## src/rtl/riscv_v_alu_group_sequencer_if.sv

```systemverilog
// Handshake bundles around the vector ALU group sequencer: the instruction
// request from decode/issue and the per-register micro-op toward the ALU.

interface AluGroupReqIf #(
  parameter int REG_IDX_W   = 5,
  parameter int CTRL_W      = 32,
  parameter int LMUL_LOG2_W = 2
);
  logic                   req_valid;
  logic                   req_ready;
  logic [CTRL_W-1:0]      req_ctrl;
  logic [LMUL_LOG2_W-1:0] req_lmul_log2;
  logic [REG_IDX_W-1:0]   req_vs1;
  logic [REG_IDX_W-1:0]   req_vs2;
  logic [REG_IDX_W-1:0]   req_vd;
  logic                   req_is_reduct;
  logic                   req_is_mask_dst;

  modport master (
    output req_valid, req_ctrl, req_lmul_log2, req_vs1, req_vs2, req_vd,
           req_is_reduct, req_is_mask_dst,
    input  req_ready
  );

  modport slave (
    input  req_valid, req_ctrl, req_lmul_log2, req_vs1, req_vs2, req_vd,
           req_is_reduct, req_is_mask_dst,
    output req_ready
  );
endinterface

interface AluGroupUopIf #(
  parameter int REG_IDX_W = 5,
  parameter int CTRL_W    = 32
);
  logic                 uop_valid;
  logic                 uop_ready;
  logic [CTRL_W-1:0]    uop_ctrl;
  logic [REG_IDX_W-1:0] uop_vs1;
  logic [REG_IDX_W-1:0] uop_vs2;
  logic [REG_IDX_W-1:0] uop_vd;
  logic [2:0]           uop_idx;
  logic                 uop_first;
  logic                 uop_last;
  logic                 uop_use_acc;

  modport master (
    output uop_valid, uop_ctrl, uop_vs1, uop_vs2, uop_vd, uop_idx,
           uop_first, uop_last, uop_use_acc,
    input  uop_ready
  );

  modport slave (
    input  uop_valid, uop_ctrl, uop_vs1, uop_vs2, uop_vd, uop_idx,
           uop_first, uop_last, uop_use_acc,
    output uop_ready
  );
endinterface

```

## src/rtl/riscv_v_alu_group_sequencer.sv

```systemverilog
// Splits one register-group vector ALU instruction (LMUL 1..8) into one
// micro-op per register, with alignment checking and reduction chaining.

module riscv_v_alu_group_sequencer #(
  parameter int REG_IDX_W   = 5,
  parameter int CTRL_W      = 32,
  parameter int LMUL_LOG2_W = 2
) (
  input  logic         clk,
  input  logic         rst,
  AluGroupReqIf.slave  reqIf,
  AluGroupUopIf.master uopIf,
  output logic         busy,
  output logic         done,
  output logic         err
);

  typedef enum logic {IDLE, ISSUE} SeqState;

  SeqState                r_state;
  logic [2:0]             r_idx;
  logic [LMUL_LOG2_W-1:0] r_lmul;
  logic [REG_IDX_W-1:0]   r_vs1;
  logic [REG_IDX_W-1:0]   r_vs2;
  logic [REG_IDX_W-1:0]   r_vd;
  logic                   r_isReduct;
  logic                   r_isMaskDst;
  logic                   r_done;
  logic                   r_err;

  logic                   r_uopValid;
  logic [CTRL_W-1:0]      r_uopCtrl;
  logic [REG_IDX_W-1:0]   r_uopVs1;
  logic [REG_IDX_W-1:0]   r_uopVs2;
  logic [REG_IDX_W-1:0]   r_uopVd;
  logic                   r_uopFirst;
  logic                   r_uopLast;
  logic                   r_uopUseAcc;

  logic                   w_accept;
  logic [REG_IDX_W-1:0]   w_reqMask;
  logic                   w_misaligned;
  logic [3:0]             w_groupSize;
  logic [2:0]             w_lastIdx;
  logic                   w_uopFire;
  logic [2:0]             w_nextIdx;
  logic [REG_IDX_W-1:0]   w_nextOff;

  assign reqIf.req_ready = (r_state == IDLE) && !rst;
  assign w_accept        = reqIf.req_valid && reqIf.req_ready;

  // Low lmul_log2 bits of every checked base must be zero for an aligned group.
  assign w_reqMask    = ~({REG_IDX_W{1'b1}} << reqIf.req_lmul_log2);
  assign w_misaligned = (|(reqIf.req_vs2 & w_reqMask))
                     || (!reqIf.req_is_reduct && |(reqIf.req_vs1 & w_reqMask))
                     || (!reqIf.req_is_reduct && !reqIf.req_is_mask_dst
                         && |(reqIf.req_vd & w_reqMask));

  assign w_groupSize = 4'd1 << r_lmul;
  assign w_lastIdx   = 3'(w_groupSize - 4'd1);
  assign w_uopFire   = r_uopValid && uopIf.uop_ready;
  assign w_nextIdx   = r_idx + 3'd1;
  assign w_nextOff   = {{(REG_IDX_W-3){1'b0}}, w_nextIdx};

  // Micro-op fields are precomputed one cycle ahead so every output is a flop
  // and holds naturally under backpressure.
  always_ff @(posedge clk) begin
    if (rst) begin
      r_state     <= IDLE;
      r_idx       <= '0;
      r_lmul      <= '0;
      r_vs1       <= '0;
      r_vs2       <= '0;
      r_vd        <= '0;
      r_isReduct  <= 1'b0;
      r_isMaskDst <= 1'b0;
      r_done      <= 1'b0;
      r_err       <= 1'b0;
      r_uopValid  <= 1'b0;
      r_uopCtrl   <= '0;
      r_uopVs1    <= '0;
      r_uopVs2    <= '0;
      r_uopVd     <= '0;
      r_uopFirst  <= 1'b0;
      r_uopLast   <= 1'b0;
      r_uopUseAcc <= 1'b0;
    end else begin
      r_done <= 1'b0;
      r_err  <= 1'b0;
      case (r_state)
        IDLE: begin
          if (w_accept) begin
            r_lmul      <= reqIf.req_lmul_log2;
            r_vs1       <= reqIf.req_vs1;
            r_vs2       <= reqIf.req_vs2;
            r_vd        <= reqIf.req_vd;
            r_isReduct  <= reqIf.req_is_reduct;
            r_isMaskDst <= reqIf.req_is_mask_dst;
            if (w_misaligned) begin
              r_err <= 1'b1;
            end else begin
              r_state     <= ISSUE;
              r_idx       <= '0;
              r_uopValid  <= 1'b1;
              r_uopCtrl   <= reqIf.req_ctrl;
              r_uopVs1    <= reqIf.req_vs1;
              r_uopVs2    <= reqIf.req_vs2;
              r_uopVd     <= reqIf.req_vd;
              r_uopFirst  <= 1'b1;
              r_uopLast   <= (reqIf.req_lmul_log2 == '0);
              r_uopUseAcc <= 1'b0;
            end
          end
        end
        ISSUE: begin
          if (w_uopFire) begin
            if (r_idx == w_lastIdx) begin
              r_state     <= IDLE;
              r_idx       <= '0;
              r_done      <= 1'b1;
              r_uopValid  <= 1'b0;
              r_uopCtrl   <= '0;
              r_uopVs1    <= '0;
              r_uopVs2    <= '0;
              r_uopVd     <= '0;
              r_uopFirst  <= 1'b0;
              r_uopLast   <= 1'b0;
              r_uopUseAcc <= 1'b0;
            end else begin
              // Reductions keep the scalar vs1 and single vd; later steps chain the accumulator.
              r_idx       <= w_nextIdx;
              r_uopVs2    <= r_vs2 + w_nextOff;
              r_uopVs1    <= r_isReduct ? r_vs1 : r_vs1 + w_nextOff;
              r_uopVd     <= (r_isReduct || r_isMaskDst) ? r_vd : r_vd + w_nextOff;
              r_uopFirst  <= 1'b0;
              r_uopLast   <= (w_nextIdx == w_lastIdx);
              r_uopUseAcc <= r_isReduct;
            end
          end
        end
        default: r_state <= IDLE;
      endcase
    end
  end

  assign uopIf.uop_valid   = r_uopValid;
  assign uopIf.uop_ctrl    = r_uopCtrl;
  assign uopIf.uop_vs1     = r_uopVs1;
  assign uopIf.uop_vs2     = r_uopVs2;
  assign uopIf.uop_vd      = r_uopVd;
  assign uopIf.uop_idx     = r_idx;
  assign uopIf.uop_first   = r_uopFirst;
  assign uopIf.uop_last    = r_uopLast;
  assign uopIf.uop_use_acc = r_uopUseAcc;

  assign busy = (r_state == ISSUE);
  assign done = r_done;
  assign err  = r_err;

endmodule

```

## src/flat_wrapper.sv

```systemverilog
// flat-port wrapper written by rule: the top's interface ports become plain ports
module riscv_v_alu_group_sequencer_flat 
#(
  parameter int REG_IDX_W   = 5,
  parameter int CTRL_W      = 32,
  parameter int LMUL_LOG2_W = 2
)
  (clk, rst, busy, done, err, reqIf_req_valid, reqIf_req_ctrl, reqIf_req_lmul_log2, reqIf_req_vs1, reqIf_req_vs2, reqIf_req_vd, reqIf_req_is_reduct, reqIf_req_is_mask_dst, reqIf_req_ready, uopIf_uop_valid, uopIf_uop_ctrl, uopIf_uop_vs1, uopIf_uop_vs2, uopIf_uop_vd, uopIf_uop_idx, uopIf_uop_first, uopIf_uop_last, uopIf_uop_use_acc, uopIf_uop_ready);
  AluGroupReqIf #(.REG_IDX_W(REG_IDX_W), .CTRL_W(CTRL_W), .LMUL_LOG2_W(LMUL_LOG2_W)) reqIf_i ();
  AluGroupUopIf #(.REG_IDX_W(REG_IDX_W), .CTRL_W(CTRL_W)) uopIf_i ();
  input  logic clk;
  input  logic rst;
  output logic busy;
  output logic done;
  output logic err;
  input wire logic [$bits(reqIf_i.req_valid)-1:0] reqIf_req_valid;
  input wire logic [$bits(reqIf_i.req_ctrl)-1:0] reqIf_req_ctrl;
  input wire logic [$bits(reqIf_i.req_lmul_log2)-1:0] reqIf_req_lmul_log2;
  input wire logic [$bits(reqIf_i.req_vs1)-1:0] reqIf_req_vs1;
  input wire logic [$bits(reqIf_i.req_vs2)-1:0] reqIf_req_vs2;
  input wire logic [$bits(reqIf_i.req_vd)-1:0] reqIf_req_vd;
  input wire logic [$bits(reqIf_i.req_is_reduct)-1:0] reqIf_req_is_reduct;
  input wire logic [$bits(reqIf_i.req_is_mask_dst)-1:0] reqIf_req_is_mask_dst;
  output wire logic [$bits(reqIf_i.req_ready)-1:0] reqIf_req_ready;
  output wire logic [$bits(uopIf_i.uop_valid)-1:0] uopIf_uop_valid;
  output wire logic [$bits(uopIf_i.uop_ctrl)-1:0] uopIf_uop_ctrl;
  output wire logic [$bits(uopIf_i.uop_vs1)-1:0] uopIf_uop_vs1;
  output wire logic [$bits(uopIf_i.uop_vs2)-1:0] uopIf_uop_vs2;
  output wire logic [$bits(uopIf_i.uop_vd)-1:0] uopIf_uop_vd;
  output wire logic [$bits(uopIf_i.uop_idx)-1:0] uopIf_uop_idx;
  output wire logic [$bits(uopIf_i.uop_first)-1:0] uopIf_uop_first;
  output wire logic [$bits(uopIf_i.uop_last)-1:0] uopIf_uop_last;
  output wire logic [$bits(uopIf_i.uop_use_acc)-1:0] uopIf_uop_use_acc;
  input wire logic [$bits(uopIf_i.uop_ready)-1:0] uopIf_uop_ready;
  assign reqIf_i.req_valid = reqIf_req_valid;
  assign reqIf_i.req_ctrl = reqIf_req_ctrl;
  assign reqIf_i.req_lmul_log2 = reqIf_req_lmul_log2;
  assign reqIf_i.req_vs1 = reqIf_req_vs1;
  assign reqIf_i.req_vs2 = reqIf_req_vs2;
  assign reqIf_i.req_vd = reqIf_req_vd;
  assign reqIf_i.req_is_reduct = reqIf_req_is_reduct;
  assign reqIf_i.req_is_mask_dst = reqIf_req_is_mask_dst;
  assign reqIf_req_ready = reqIf_i.req_ready;
  assign uopIf_uop_valid = uopIf_i.uop_valid;
  assign uopIf_uop_ctrl = uopIf_i.uop_ctrl;
  assign uopIf_uop_vs1 = uopIf_i.uop_vs1;
  assign uopIf_uop_vs2 = uopIf_i.uop_vs2;
  assign uopIf_uop_vd = uopIf_i.uop_vd;
  assign uopIf_uop_idx = uopIf_i.uop_idx;
  assign uopIf_uop_first = uopIf_i.uop_first;
  assign uopIf_uop_last = uopIf_i.uop_last;
  assign uopIf_uop_use_acc = uopIf_i.uop_use_acc;
  assign uopIf_i.uop_ready = uopIf_uop_ready;
  riscv_v_alu_group_sequencer #(.REG_IDX_W(REG_IDX_W), .CTRL_W(CTRL_W), .LMUL_LOG2_W(LMUL_LOG2_W)) u_core (.clk(clk), .rst(rst), .reqIf(reqIf_i), .uopIf(uopIf_i), .busy(busy), .done(done), .err(err));
endmodule
```

## config.mk

```make
export PLATFORM = ihp-sg13g2
export DESIGN_NAME = riscv_v_alu_group_sequencer_flat
export DESIGN_NICKNAME = d
export VERILOG_FILES = /design/src/rtl/riscv_v_alu_group_sequencer_if.sv /design/src/rtl/riscv_v_alu_group_sequencer.sv /design/src/flat_wrapper.sv
export SDC_FILE = /design/constraint.sdc
export NUM_CORES = 1
export LEC_CHECK = 0
export ABC_AREA = 1
export BUFFER_PORTS_ARGS = -buffer_cell sg13g2_buf_2
export CORE_UTILIZATION = 48
export DETAILED_ROUTE_END_ITERATION = 10
export HOLD_SLACK_MARGIN = 0.05
export PLACE_DENSITY = 0.76
export SLEW_MARGIN = 20
export SYNTH_ARGS = -nofsm -noshare
export SYNTH_HDL_FRONTEND = slang
export SYNTH_SLANG_ARGS = --single-unit
```

## constraint.sdc

```tcl
create_clock -name clk -period 1.3 [get_ports clk]
set_clock_uncertainty 0.15 [all_clocks]
set_input_delay 0.065 -clock clk [delete_from_list [all_inputs] [get_ports clk]]
set_output_delay 0.065 -clock clk [all_outputs]
set_load 0.03 [all_outputs]
```

Word level (Yosys, flattened, before mapping)
Cells that the tools add are included.
{"block": "word_totals", "register_bits": 76, "in_bits": 55, "output_inout_bits": 58, "word_cells": 110}
{"block": "op_classes", "add_sub_neg": 5, "n_eq_ne": 6, "shift": 2, "n_mux": 51, "bitwise_logic": 7, "n_reduce_logical": 21}
{"operator": "$mux W32", "count": 4}
{"operator": "$mux W5", "count": 14}
{"operator": "$pmux W32 S2", "count": 1}
{"operator": "$pmux W5 S2", "count": 3}
{"operator": "$mux W1", "count": 19}
{"operator": "$add A5 B3 Y5", "count": 3}
{"operator": "$and A5 B5 Y5", "count": 3}
{"operator": "$reduce_or A5 Y1", "count": 3}
{"operator": "$mux W3", "count": 4}
{"operator": "$pmux W1 S2", "count": 5}
{"operator": "$eq A3 B3 Y1", "count": 2}
{"operator": "$logic_and A1 B1 Y1", "count": 6}
{"operator": "$ne A2 B2 Y1 const B", "count": 3}
{"operator": "$pmux W3 S2", "count": 1}
{"operator": "$reduce_or A3 Y1", "count": 2}
{"operator": "$not A5 Y5", "count": 1}
{"operator": "$shl A5 B2 Y5 const A", "count": 1}
{"operator": "$reduce_and A4 Y1", "count": 1}
{"operator": "$add A3 B1 Y3 const B", "count": 1}
{"operator": "$logic_not A1 Y1", "count": 3}
{"operator": "$logic_or A1 B1 Y1", "count": 3}
{"operator": "$not A1 Y1", "count": 3}
{"operator": "$reduce_and A3 Y1", "count": 1}
{"operator": "$shl A1 B2 Y3 const A", "count": 1}
{"operator": "4 further kinds", "count": 4}

Logic depth before layout (Yosys ltp)
Gate-level depths: netlist of the first run.
{"block": "depth", "depth_word": 10, "ltp_mapped": 12, "mapped_depth_nobuf": 10}

Worst setup path after synthesis of the first run
Ideal clock, no wire load.
{"block": "synth_path", "kind": "register -> register", "from": "register u_core.r_state, in the netlist u_core.busy", "to": "register u_core.r_uopValid, in the netlist u_core.uopIf.uop_valid", "setup_time_ns": 0.123, "arrival_ns": 1.164, "t_required_ns": 1.027, "path_slack_ns": -0.137, "path_stages_with_launch": 11, "n_path_buf": 2, "period_less_slack_ns": 1.437, "cell_sequence": "dfrbpq_1 > nor2_2 > nand2_1 > inv_1 > nand3_1 > buf_4 > nand2_2 > nand2_2 > buf_8 > nand3_1 > nand2_1"}
{"block": "synth_via", "elab_chain_len": 5, "word_cells_on_any_way": 9, "classes_between": "eq/ne (4); mux (1); bitwise (1); reduce/logical (3)"}
{"item": "start: declaration", "line_no": "riscv_v_alu_group_sequencer.sv:20", "source": "SeqState r_state;"}
{"item": "start signal: assignment", "line_no": "riscv_v_alu_group_sequencer.sv:69", "source": "r_state <= IDLE;"}
{"item": "start signal: assignment", "line_no": "riscv_v_alu_group_sequencer.sv:102", "source": "r_state <= ISSUE;"}
{"item": "start signal: assignment", "line_no": "riscv_v_alu_group_sequencer.sv:118", "source": "r_state <= IDLE;"}
{"item": "$not A1 Y1 (no source line)"}
{"item": "$logic_and A1 B1 Y1", "line_no": "riscv_v_alu_group_sequencer.sv:49", "source": "assign reqIf.req_ready = (r_state == IDLE) && !rst;"}
{"item": "via reqIf_req_ready", "line_no": "flat_wrapper.sv:24", "source": "output wire logic [$bits(reqIf_i.req_ready)-1:0] reqIf_req_ready;"}
{"item": "$logic_and A1 B1 Y1", "line_no": "riscv_v_alu_group_sequencer.sv:50", "source": "assign w_accept = reqIf.req_valid && reqIf.req_ready;"}
{"item": "$ne A2 B1 Y1 (no source line)"}
{"item": "$reduce_and A4 Y1 (no source line)"}
{"item": "end signal: assignment", "line_no": "riscv_v_alu_group_sequencer.sv:79", "source": "r_uopValid <= 1'b0;"}
{"item": "end signal: assignment", "line_no": "riscv_v_alu_group_sequencer.sv:104", "source": "r_uopValid <= 1'b1;"}
{"item": "end signal: assignment", "line_no": "riscv_v_alu_group_sequencer.sv:121", "source": "r_uopValid <= 1'b0;"}
{"item": "end: declaration", "line_no": "riscv_v_alu_group_sequencer.sv:31", "source": "logic r_uopValid;"}
The timed path passes the listed nets, and every way through them passes these cells.
A chain may end at the register's enable or synchronous reset.

Worst setup path in the final report of the first run
{"block": "layout_path", "from": "input port reqIf_req_vs2[1]", "to": "register u_core.r_uopCtrl[21], in the netlist u_core.uopIf.uop_ctrl[21]"}
{"block": "layout_via", "elab_chain_len": 6}
{"item": "start: declaration", "line_no": "flat_wrapper.sv:20", "source": "input wire logic [$bits(reqIf_i.req_vs2)-1:0] reqIf_req_vs2;"}
{"item": "$and A5 B5 Y5", "line_no": "riscv_v_alu_group_sequencer.sv:54", "source": "assign w_misaligned = (|(reqIf.req_vs2 & w_reqMask))"}
{"item": "$reduce_or A5 Y1", "line_no": "riscv_v_alu_group_sequencer.sv:54"}
{"item": "$logic_or A1 B1 Y1", "line_no": "riscv_v_alu_group_sequencer.sv:55", "source": "|| (!reqIf.req_is_reduct && |(reqIf.req_vs1 & w_reqMask))"}
{"item": "$logic_or A1 B1 Y1", "line_no": "riscv_v_alu_group_sequencer.sv:56", "source": "|| (!reqIf.req_is_reduct && !reqIf.req_is_mask_dst"}
{"item": "$ne A2 B2 Y1 (no source line)"}
{"item": "$reduce_and A4 Y1 (no source line)"}
{"item": "end signal: assignment", "line_no": "riscv_v_alu_group_sequencer.sv:105", "source": "r_uopCtrl <= reqIf.req_ctrl;"}
{"item": "end: declaration", "line_no": "riscv_v_alu_group_sequencer.sv:32", "source": "logic [CTRL_W-1:0] r_uopCtrl;"}
No other way between the ends.

==> impl_results.md, run 1 <==
* First-pass GRT wire length at 27910 um
* Cell breakdown of the critical path: dlygate4sd3_1 -> buf_2 -> a21oi_1 -> nand3_1 -> nand2_1 -> nand3_1 -> buf_4 -> nand2_2 -> nand2_2 -> buf_8 -> buf_2 -> nand3_1 -> nand2_1
* Aggregate global routing overflow at 0
* Most used DFF post-synth: dfrbpq_1
* Final WS setup at -0.1386 ns
* Worst-case clock buffer depth at 2
* Critical Path Fanout Max at 4
* Clock tree sinks at 76
* Failing checks: max-fanout violations, negative setup slack
* Site Rows at 31
* Cell count after placement at 697
* Critical path class: input pin to flip-flop
* Post-Syn Instances at 461
* Fin area at 0.01101 mm2
* Clock Latency Late Sink at 0.33 ns
* Critical Path Most Common Cell: nand3_1
* Area delta synth->final at 56.33%
* Core region area at 0.01412 mm2
* Total CTS buffers at 17
* Static Leak at 289.0 nW
* Worst-margin pin slew at 0.1914 ns
* Overall Global Routing Usage at 0.1012
* Initial antenna violation count at 0
* Endpoints failing hold at 0
* Pwr Density at 540.0 mW/mm2
* Post-route DRC at 0
* Final Slew Violations at 0
* Fill cells at 587
* #FFs+latches synth at 76
* Tot Pwr at 5.944 mW
* Most common cell in the synthesized netlist: nand2_1
* Library cells used by synthesis at 26
* Die X at 156.1 um
* Max-cap check violation count at 0
* Post-Route WL at 18860 um
* Synth top area cells: dfrbpq_1, nand2_1, nand3_1
* Warnings, synthesis at 1
* Hold depth at 6
* Multi-input logic area at 0.002974 mm2
* Register area at 0.003734 mm2
* Top Ports at 113
* TritonCTS clock tree: done
* Max Freq at 0.6951 GHz
* DRT Pass-1 Iters at 5
* Antenna-violating nets left at 0
* Slew HR at 0.9236
* Post-synth top area cell: dfrbpq_1
* Port buffer count at 112
* Clk root buf: buf_4
* Total negative setup slack at -4.527 ns
* Vias/cell at 5.349
* Status: complete, but fails checks
* Routed wire length per instance at 23.42 um
* Tap cells at 0
* Largest net degree at the start of global routing at 17
* Final Critical Period at 1.439 ns
* Post-synthesis sequential area ratio at 0.5288
* Worst Path Arrival at 1.51 ns
* Crit-path slowest cell: dlygate4sd3_1
* DP HPWL at 12770 um
* GP Congestion at 0.5628
* Post-synth top area share at 0.5288
* Syn Std Cell Area at 0.007042 mm2
* R2r worst-path depth at 11
* CP Launch Type: input pin
* Initial cell density of the core at 0.4988
* Final non-filler cell total at 805
* Die ar. at 0.02437 mm2
* # diodes at 0
* Largest stage delay on the critical path at 0.36 ns
* Via count at 4306
* Pins over their fanout limit at 1
* Hold Slack at 0.09712 ns
* Avg Cell Area, Syn at 15.27 um2
* Nets at 849
* # H-tree levels at 4
* Worst vdd ir at 0.006968 V
* Worst Hold Class: input pin to flip-flop
* Final setup fails at 51
* CP Capture Type: flip-flop
* Post-DP Area at 0.009045 mm2
* RSZ-0062 raised after global routing: true
* Worst-path clk slew at 0.04 ns
* Worst EP required at 1.37 ns
* DRT iter0 DRCs at 290
* Final Cycle Share at 1.107
* Number of global-route vias before repair at 4193
* Share of layout cells above drive strength 1 at 0.2634
* DIE HEIGHT at 156.1 um
* Post-synth top cells: nand2_1, dfrbpq_1, nand3_1, o21ai_1, inv_1
-- what timing repair did --
item                       in CTS  in global routing
setup endpoints to repair      45                 60
gates resized for setup        13                 53
pin swaps                       2                 29
hold buffers                   60                  1
setup buffers                   5                 14
hold endpoints to repair       72                  1
gates cloned                    0                  0
-- cells by family after synthesis --
logic type	Yosys count	synth area share
and+or+nand+nor	232	0.2700
AOI/OAI and AO/OA	78	0.1048
DFF	76	0.5288
buffers and inverters	59	0.06442
xor gates and xnor gates	15	0.03092
other	1	0.001031
-- worst paths after layout --
path                                                  end                      from  slack (ns)
worst max-delay path            u_core.uopIf.uop_ctrl[21]          reqIf_req_vs2[1]       -0.14
worst min-delay path                u_core.uopIf.uop_last    reqIf_req_lmul_log2[0]         0.1
worst max register to register  u_core.uopIf.uop_ctrl[21]               u_core.busy       -0.06
worst min register to register   u_core.uopIf.uop_ctrl[4]  u_core.uopIf.uop_ctrl[4]        0.14
-- cell type report --
type	count	share of cell area
multi-input combinational	325	0.2701
sequential	76	0.3392
clock inverter	4	0.001978
clock buffer	26	0.04154
tie	76	0.05011
inverter	33	0.01830
timing repair buffer	265	0.2787
-- metal layers --
layer	vias to the layer above	track usage	routed length (um)
Metal1	2184	-	-
Metal2	1944	0.2710	10280
Metal3	178	0.1457	7516
Metal4	0	0.002622	1055
Metal5	-	0	0
-- report_power, final --
part           internal [mW]  switching (mW)
clock                   1.01           0.656
sequential              3.33          0.0532
combinational          0.416           0.472
-- worst max-delay path, delay by kind of cell --
family,cells,cell delay (ns)
AND/OR/NAND/NOR,7,0.60
AO/OA/AOI/OAI,1,0.09
buffers and inverters,5,0.75
-- sequential cells by signal, indices dropped and copies added (netlist names), 2 cells and up --
signal	flops
u_core.uopIf.uop_vd	5
u_core.r_lmul	2
u_core.uopIf.uop_vs1	5
u_core.r_vs2	5
u_core.r_vs1	5
u_core.uopIf.uop_ctrl	32
u_core.uopIf.uop_vs2	5
u_core.r_vd	5
u_core.uopIf.uop_idx	3
-- per-stage QoR --
step	worst slack, ns	utilization
after floorplan	-0.03503	-
after global placement	-0.1248	0.6407
after detailed placement	-0.1537	0.6407
after CTS	-0.005346	0.7511
after global routing	-0.1701	0.7797
final	-0.1386	0.7797
-- placed cells by master, fill, tap and decap left out, drive strengths merged --
cell type    netlist  layout
nand4              3       3
xor2               1       1
nand3             55      55
a22oi             11      11
nand3b             9       9
dlygate4sd3        0      60
inv               33      37
dfrbpq            76      76
or2                1       1
nand2            115     115
buf               26     231
nand2b             4       4
tiehi              1      76
nor3               8       8
o21ai             34      34
and2               3       3
a21oi             33      33
nor2              26      26
nor2b              8       8
xnor2             14      14
Power figures use the tool's default switching activity.
==> inputs of run 2 (changes only) <==
--- a/config.mk
+++ b/config.mk
@@ -6,7 +6,7 @@
 export NUM_CORES = 1
 export LEC_CHECK = 0
 export ABC_AREA = 1
-export BUFFER_PORTS_ARGS = -buffer_cell sg13g2_buf_2
+export BUFFER_PORTS_ARGS = -buffer_cell sg13g2_buf_1
 export CORE_UTILIZATION = 48
 export DETAILED_ROUTE_END_ITERATION = 10
 export HOLD_SLACK_MARGIN = 0.05
==> run 2 against run 1 <==
Compared with the run above: the flow still finishes with violations (max-fanout violations, negative setup slack); highest routed layer is now Metal5; largest cell class unchanged; critical path depth is 3 lower; critical endpoint is now u_core.uopIf.uop_ctrl[29]; total power rose by 0.18%; sequential power hardly changed.
==> impl_results.md, run 2 (synthesis gave the netlist of run 1 again) <==
* CP bufs+invs at 3 (-2)
* Initial antenna violation count at 0 (unchanged)
* Critical Path Most Common Cell: nand2_2
* Worst vdd ir at 0.01146 V (+64%)
* Worst Hold Class: input pin to flip-flop
* Worst Path Arrival at 1.42 ns (-0.09 ns)
* # diodes at 0 (unchanged)
* Critical path class: flip-flop to flip-flop
* Largest stage delay on the critical path at 0.19 ns (-0.17 ns)
* Worst EP required at 1.36 ns (about the same)
* TritonCTS clock tree: done
* Initial cell density of the core at 0.4988 (unchanged)
* Area delta synth->final at 55.37%
* GP Congestion at 0.5708 (+1.4%)
* Post-route DRC at 0 (unchanged)
* Pre-CTS setup slack at -0.1547 ns (-0.0009960 ns)
* Largest register FFs at 32 (unchanged)
* Overall Global Routing Usage at 0.1025 (+0.001314)
* Site Rows at 31 (unchanged)
* Slew HR at 0.9225 (-0.001196)
* Final WS setup at -0.05511 ns (+0.08351 ns)
* Die X at 156.1 um (unchanged)
* Commonest non-fill, non-tap cell in the layout: buf_1
* Crit-path slowest cell: dfrbpq_2
* Clock Latency Late Sink at 0.34 ns (about the same)
* Final Critical Period at 1.355 ns (-0.08351 ns)
* Antenna-violating nets left at 0 (unchanged)
* Status: complete, but fails checks
* Metal2 wire length at 9945 um (-3.3%)
* Share of layout cells above drive strength 1 at 0.1373 (-0.1261)
* R2r worst-path depth at 10 (-1)
* Worst-case clock buffer depth at 2 (unchanged)
* Post-Route WL at 18440 um (-2.2%)
* Nets at 859 (+1.2%)
* Top Ports at 113 (unchanged)
* RSZ-0062 raised after global routing: true
* Port buffer count at 112 (unchanged)
* CP Capture Type: flip-flop
* Most frequent cells in the layout: buf_1, nand2_1, tiehi
* Worst-margin pin slew at 0.1944 ns (+0.002996 ns)
* Aggregate global routing overflow at 0 (unchanged)
* Final Slew Violations at 0 (unchanged)
* CP Launch Type: flip-flop
* Largest net degree at the start of global routing at 17 (unchanged)
* Failing checks: max-fanout violations, negative setup slack
* Hold depth at 6 (unchanged)
* Static Leak at 292.5 nW (+1.2%)
* Via count at 4292 (-0.33%)
* Total CTS buffers at 17 (unchanged)
* Vias/cell at 5.260 (-1.7%)
* Tap cells at 0 (unchanged)
* Fin area at 0.01094 mm2 (-0.61%)
* Final core occ at 0.7750 (-0.004755)
* Cell breakdown of the critical path: nor2_2 -> nand2_2 -> inv_2 -> nand3_1 -> nand2_2 -> nand2_2 -> buf_8 -> buf_16 -> nand3_1 -> nand2_1
* Cell depth of the worst setup path at 10 (-3)
* CP delay by family, top: simple AND/OR/NAND/NOR gates
* Final setup fails at 31 (-39%)
* Post-DP Area at 0.008963 mm2 (-0.90%)
* Die ar. at 0.02437 mm2 (unchanged)
* Clock tree sinks at 76 (unchanged)
* Number of global-route vias before repair at 4300 (+2.6%)
* DRT Pass-1 Iters at 4 (-1)
* DP HPWL at 12870 um (+0.80%)
* Final Cycle Share at 1.042 (-0.06424)
* DIE HEIGHT at 156.1 um (unchanged)
* Pwr Density at 544.3 mW/mm2 (+0.80%)
* Core region area at 0.01412 mm2 (unchanged)
* DRT iter0 DRCs at 360 (+24%)
* Critical Path Fanout Max at 8 (+4)
* Metal3 wire length at 7419 um (-1.3%)
* Routed wire length per instance at 22.59 um (-3.5%)
* Max-cap check violation count at 0 (unchanged)
* Endpoints failing hold at 0 (unchanged)
* Metal4 WL at 1060 um (+0.47%)
* Clk root buf: buf_4
* Worst-path clk slew at 0.03 ns (about the same)
* Fill cells at 570 (-2.9%)
* Total negative setup slack at -0.6277 ns (+3.899 ns)
* Max Freq at 0.7379 GHz (+6.2%)
* Pins over their fanout limit at 1 (unchanged)
* # H-tree levels at 4 (unchanged)
* First-pass GRT wire length at 28240 um (+1.2%)
[run 2: through the flow]
stage,total power [mW],instances,hold WS (ns)
detailed placement,4.052,706,0.08053
global placement,4.032,706,0.07756
CTS,5.883,802,0.04930
floorplan,3.793,536,-0.02641
global route,6.155,816,0.07731
finish,5.955,816,0.07105
[run 2: cell type report]
class,count,area (um2),share of cell area
Sequential cell,76,3734,0.3413
Multi-Input combinational cell,325,2994,0.2736
Timing Repair Buffer,275,2972,0.2716
Tie cell,76,551.6,0.05041
Clock buffer,27,464.5,0.04245
Inverter,33,203.2,0.01857
Clock inverter,4,21.77,0.001990
[run 2: what timing repair did]
item,CTS,global route
hold endpoints to repair,72,1
endpoints found under the setup margin,41,64
pin swaps,7,26
gates resized for setup,6,67
hold buffers,61,1
setup buffers,4,14
[run 2: worst paths after layout]
kind / from / slack [ns] / end
min: rst / 0.07 / u_core.r_vs1[1]
max reg2reg: u_core.busy / -0.06 / u_core.uopIf.uop_ctrl[29]
max: u_core.busy / -0.06 / u_core.uopIf.uop_ctrl[29]
min reg2reg: u_core.uopIf.uop_ctrl[26] / 0.14 / u_core.uopIf.uop_ctrl[26]
[run 2: layer usage]
metal   vias to the layer above  track usage  share of wire
Metal1                     2199            -              -
Metal4                        2     0.003558          0.057
Metal2                     1905       0.2727           0.54
Metal3                      186       0.1483           0.40
Metal5                        -            0        0.00054
[run 2: worst min-delay path: cells and delay by family]
family,cells,cell delay [ns]
buffers and inverters,2,0.20
AND/OR/NAND/NOR,2,0.12
AO/OA/AOI/OAI,2,0.11
[run 2: report_power, final]
| group | switching, mW | internal, mW | total (mW) |
|---|---|---|---|
| clock | 0.687 | 1.02 | 1.71 |
| combinational | 0.465 | 0.393 | 0.859 |
| sequential | 0.0533 | 3.33 | 3.39 |
| total | 1.21 | 4.75 | 5.96 |
==> inputs of run 3 (changes only) <==
--- a/config.mk
+++ b/config.mk
@@ -7,7 +7,9 @@
 export LEC_CHECK = 0
 export ABC_AREA = 1
 export BUFFER_PORTS_ARGS = -buffer_cell sg13g2_buf_1
-export CORE_UTILIZATION = 48
+export CELL_PAD_IN_SITES_DETAIL_PLACEMENT = 2
+export CELL_PAD_IN_SITES_GLOBAL_PLACEMENT = 2
+export CORE_UTILIZATION = 30
 export DETAILED_ROUTE_END_ITERATION = 10
 export HOLD_SLACK_MARGIN = 0.05
 export PLACE_DENSITY = 0.76
==> run 3 against run 2 <==
Compared with the run above: the flow still finishes with violations (max-fanout violations, negative setup slack); sequential cell count is the same; combinational power is 8.1% higher; maximum frequency down 0.83%; final cell count up 0.74%; first-iteration DRC count decreased by 46%; clock power increased by 64%; largest cell class unchanged; non-clock buffer count increased by 5.
==> impl_results.md, run 3 (synthesis gave the netlist of run 1 again) <==
* Status: complete, but fails checks
* Failing checks: max-fanout violations, negative setup slack
* Final Cycle Share at 1.051 (+0.008685)
* Critical Path Fanout Max at 8 (unchanged)
* Pwr Density at 619.6 mW/mm2 (+14%)
* Worst EP required at 1.33 ns (-0.03 ns)
* Max Freq at 0.7318 GHz (-0.83%)
* Final Slew Violations at 0 (unchanged)
* Antenna-violating nets left at 0 (unchanged)
* Via count at 4285 (-0.16%)
* Register area at 0.003732 mm2 (about the same)
* Post-Route WL at 24060 um (+31%)
* Die ar. at 0.03542 mm2 (+45%)
* Die X at 188.2 um (+21%)
* Clock tree sinks at 76 (unchanged)
* DIE HEIGHT at 188.2 um (+21%)
* WHS Endpoint: u_core.r_lmul[1]
* Critical path class: flip-flop to flip-flop
* Worst Path Arrival at 1.39 ns (-0.03 ns)
* Number of global-route vias before repair at 4752 (+11%)
* Top Ports at 113 (unchanged)
* Total negative setup slack at -0.9134 ns (-0.2857 ns)
* Largest register FFs at 32 (unchanged)
* Final setup fails at 43 (+39%)
* Slew HR at 0.9166 (-0.005896)
* Overall Global Routing Usage at 0.09050 (-0.01201)
* Static Leak at 795.5 nW (+170%)
* Routed wire length per instance at 29.27 um (+30%)
* CP Launch Type: flip-flop
* Worst-case clock buffer depth at 2 (unchanged)
* Hold depth at 5 (-1)
* First-pass GRT wire length at 35680 um (+26%)
* Core region area at 0.02308 mm2 (+63%)
* Share of layout cells above drive strength 1 at 0.1509 (+0.01360)
* Worst-path clk slew at 0.03 ns (about the same)
* Initial antenna violation count at 0 (unchanged)
* HP Start: rst
* Fill cells at 1503 (+160%)
* GP Congestion at 0.5575 (-2.3%)
* Vias/cell at 5.213 (-0.89%)
* Total CTS buffers at 17 (unchanged)
* Clk root buf: buf_8
* Max-cap check violation count at 0 (unchanged)
* RR Endpoint: u_core.uopIf.uop_ctrl[18]
* Commonest non-fill, non-tap cell in the layout: buf_1
* Pins over their fanout limit at 1 (unchanged)
* DP HPWL at 16110 um (+25%)
* RSZ-0062 raised after global routing: true
* R2R setup slack at -0.07 ns (about the same)
* Site Rows at 40 (+29%)
* Worst-margin pin slew at 0.2092 ns (+0.01479 ns)
* # diodes at 0 (unchanged)
* CP Capture Type: flip-flop
* Area delta synth->final at 63.26%
* Worst vdd ir at 0.02397 V (+110%)
* Worst reg2reg path startpoint: u_core.busy
* DRT Pass-1 Iters at 4 (unchanged)
* R2r worst-path depth at 11 (+1)
* Largest net degree at the start of global routing at 17 (unchanged)
* Aggregate global routing overflow at 0 (unchanged)
* Most frequent cells in the layout: buf_1, nand2_1, tiehi
* Endpoints failing hold at 0 (unchanged)
* TritonCTS clock tree: done
* Initial cell density of the core at 0.3051 (-0.1937)
* # H-tree levels at 4 (unchanged)
* Clock Latency Late Sink at 0.30 ns (-0.04 ns)
* Tap cells at 0 (unchanged)
* Final core occ at 0.4981 (-0.2769)
* Port buffer count at 112 (unchanged)
* Multi-input logic area at 0.003041 mm2 (+1.6%)
* Final Critical Period at 1.366 ns (+0.01129 ns)
* Nets at 864 (+0.58%)
* Hold Slack at 0.07303 ns (+0.001978 ns)
* Post-route DRC at 0 (unchanged)
* Final WS setup at -0.06640 ns (-0.01129 ns)
* Worst Hold Class: input pin to flip-flop
* DRT iter0 DRCs at 196 (-46%)
run 3: critical path, cell delays in order (launching register included):
cell      delay [ns]
dfrbpq_2        0.20
nor2_2          0.07
nand2_2         0.09
inv_2           0.04
nand3_1         0.09
buf_4           0.11
nand2_2         0.07
nand2_2         0.10
buf_8           0.12
buf_16          0.08
nand3_1         0.05
nand2_1         0.08
run 3: how the worst max path moves through the flow:
stage                       startpoint  cells after the start                   endpoint  slack (ns)
2_1_floorplan              u_core.busy                     10     u_core.uopIf.uop_valid       -0.04
3_3_place_gp       reqIf_req_is_reduct                     11    u_core.uopIf.uop_idx[1]       -0.08
3_5_place_dp       reqIf_req_is_reduct                     11    u_core.uopIf.uop_idx[1]       -0.13
4_1_cts        u_core.uopIf.uop_idx[0]                     10    u_core.uopIf.uop_vs2[0]       -0.01
5_1_grt        u_core.uopIf.uop_idx[0]                     10   u_core.uopIf.uop_ctrl[6]       -0.13
6_report                   u_core.busy                     11  u_core.uopIf.uop_ctrl[18]       -0.07
run 3: cell type report:
type	count	share of cell area
clock inverters	4	0.001894
tie cells	76	0.04798
inverters	33	0.01815
clock buffers	28	0.07213
repair buffers	280	0.2707
multi-input cells	325	0.2645
flip-flops and latches	76	0.3247
run 3: what timing repair did:
action                     in CTS  in global routing
resized for setup              26                 51
setup endpoints to repair      53                 69
hold buffers                   60                  0
setup buffers                  10                 14
hold endpoints to repair       69                  0
pin swaps                      12                 31
run 3: through the flow:
step / instance area [um2] / setup slack [ns] / total power, mW / cells
final: 11500 / -0.06640 / 7.122 / 822
after global placement: 9077 / -0.07622 / 4.077 / 708
after global routing: 11500 / -0.1273 / 7.364 / 822
after CTS: 11080 / -0.01139 / 7.072 / 810
after detailed placement: 9077 / -0.1261 / 4.109 / 708
after floorplan: 7604 / -0.03503 / 3.793 / 536
run 3: metal layers:
metal	vias to the layer above	track usage	wire length (um)
Metal1	2219	-	-
Metal3	57	0.1294	9694
Metal5	-	0	16
Metal4	2	0.001005	433
Metal2	2007	0.2452	13920
run 3: power by group:
group	internal, mW	switching (mW)
Clock	1.95	0.852
Combinational	0.415	0.514
Sequential	3.34	0.0569
Total	5.70	1.42
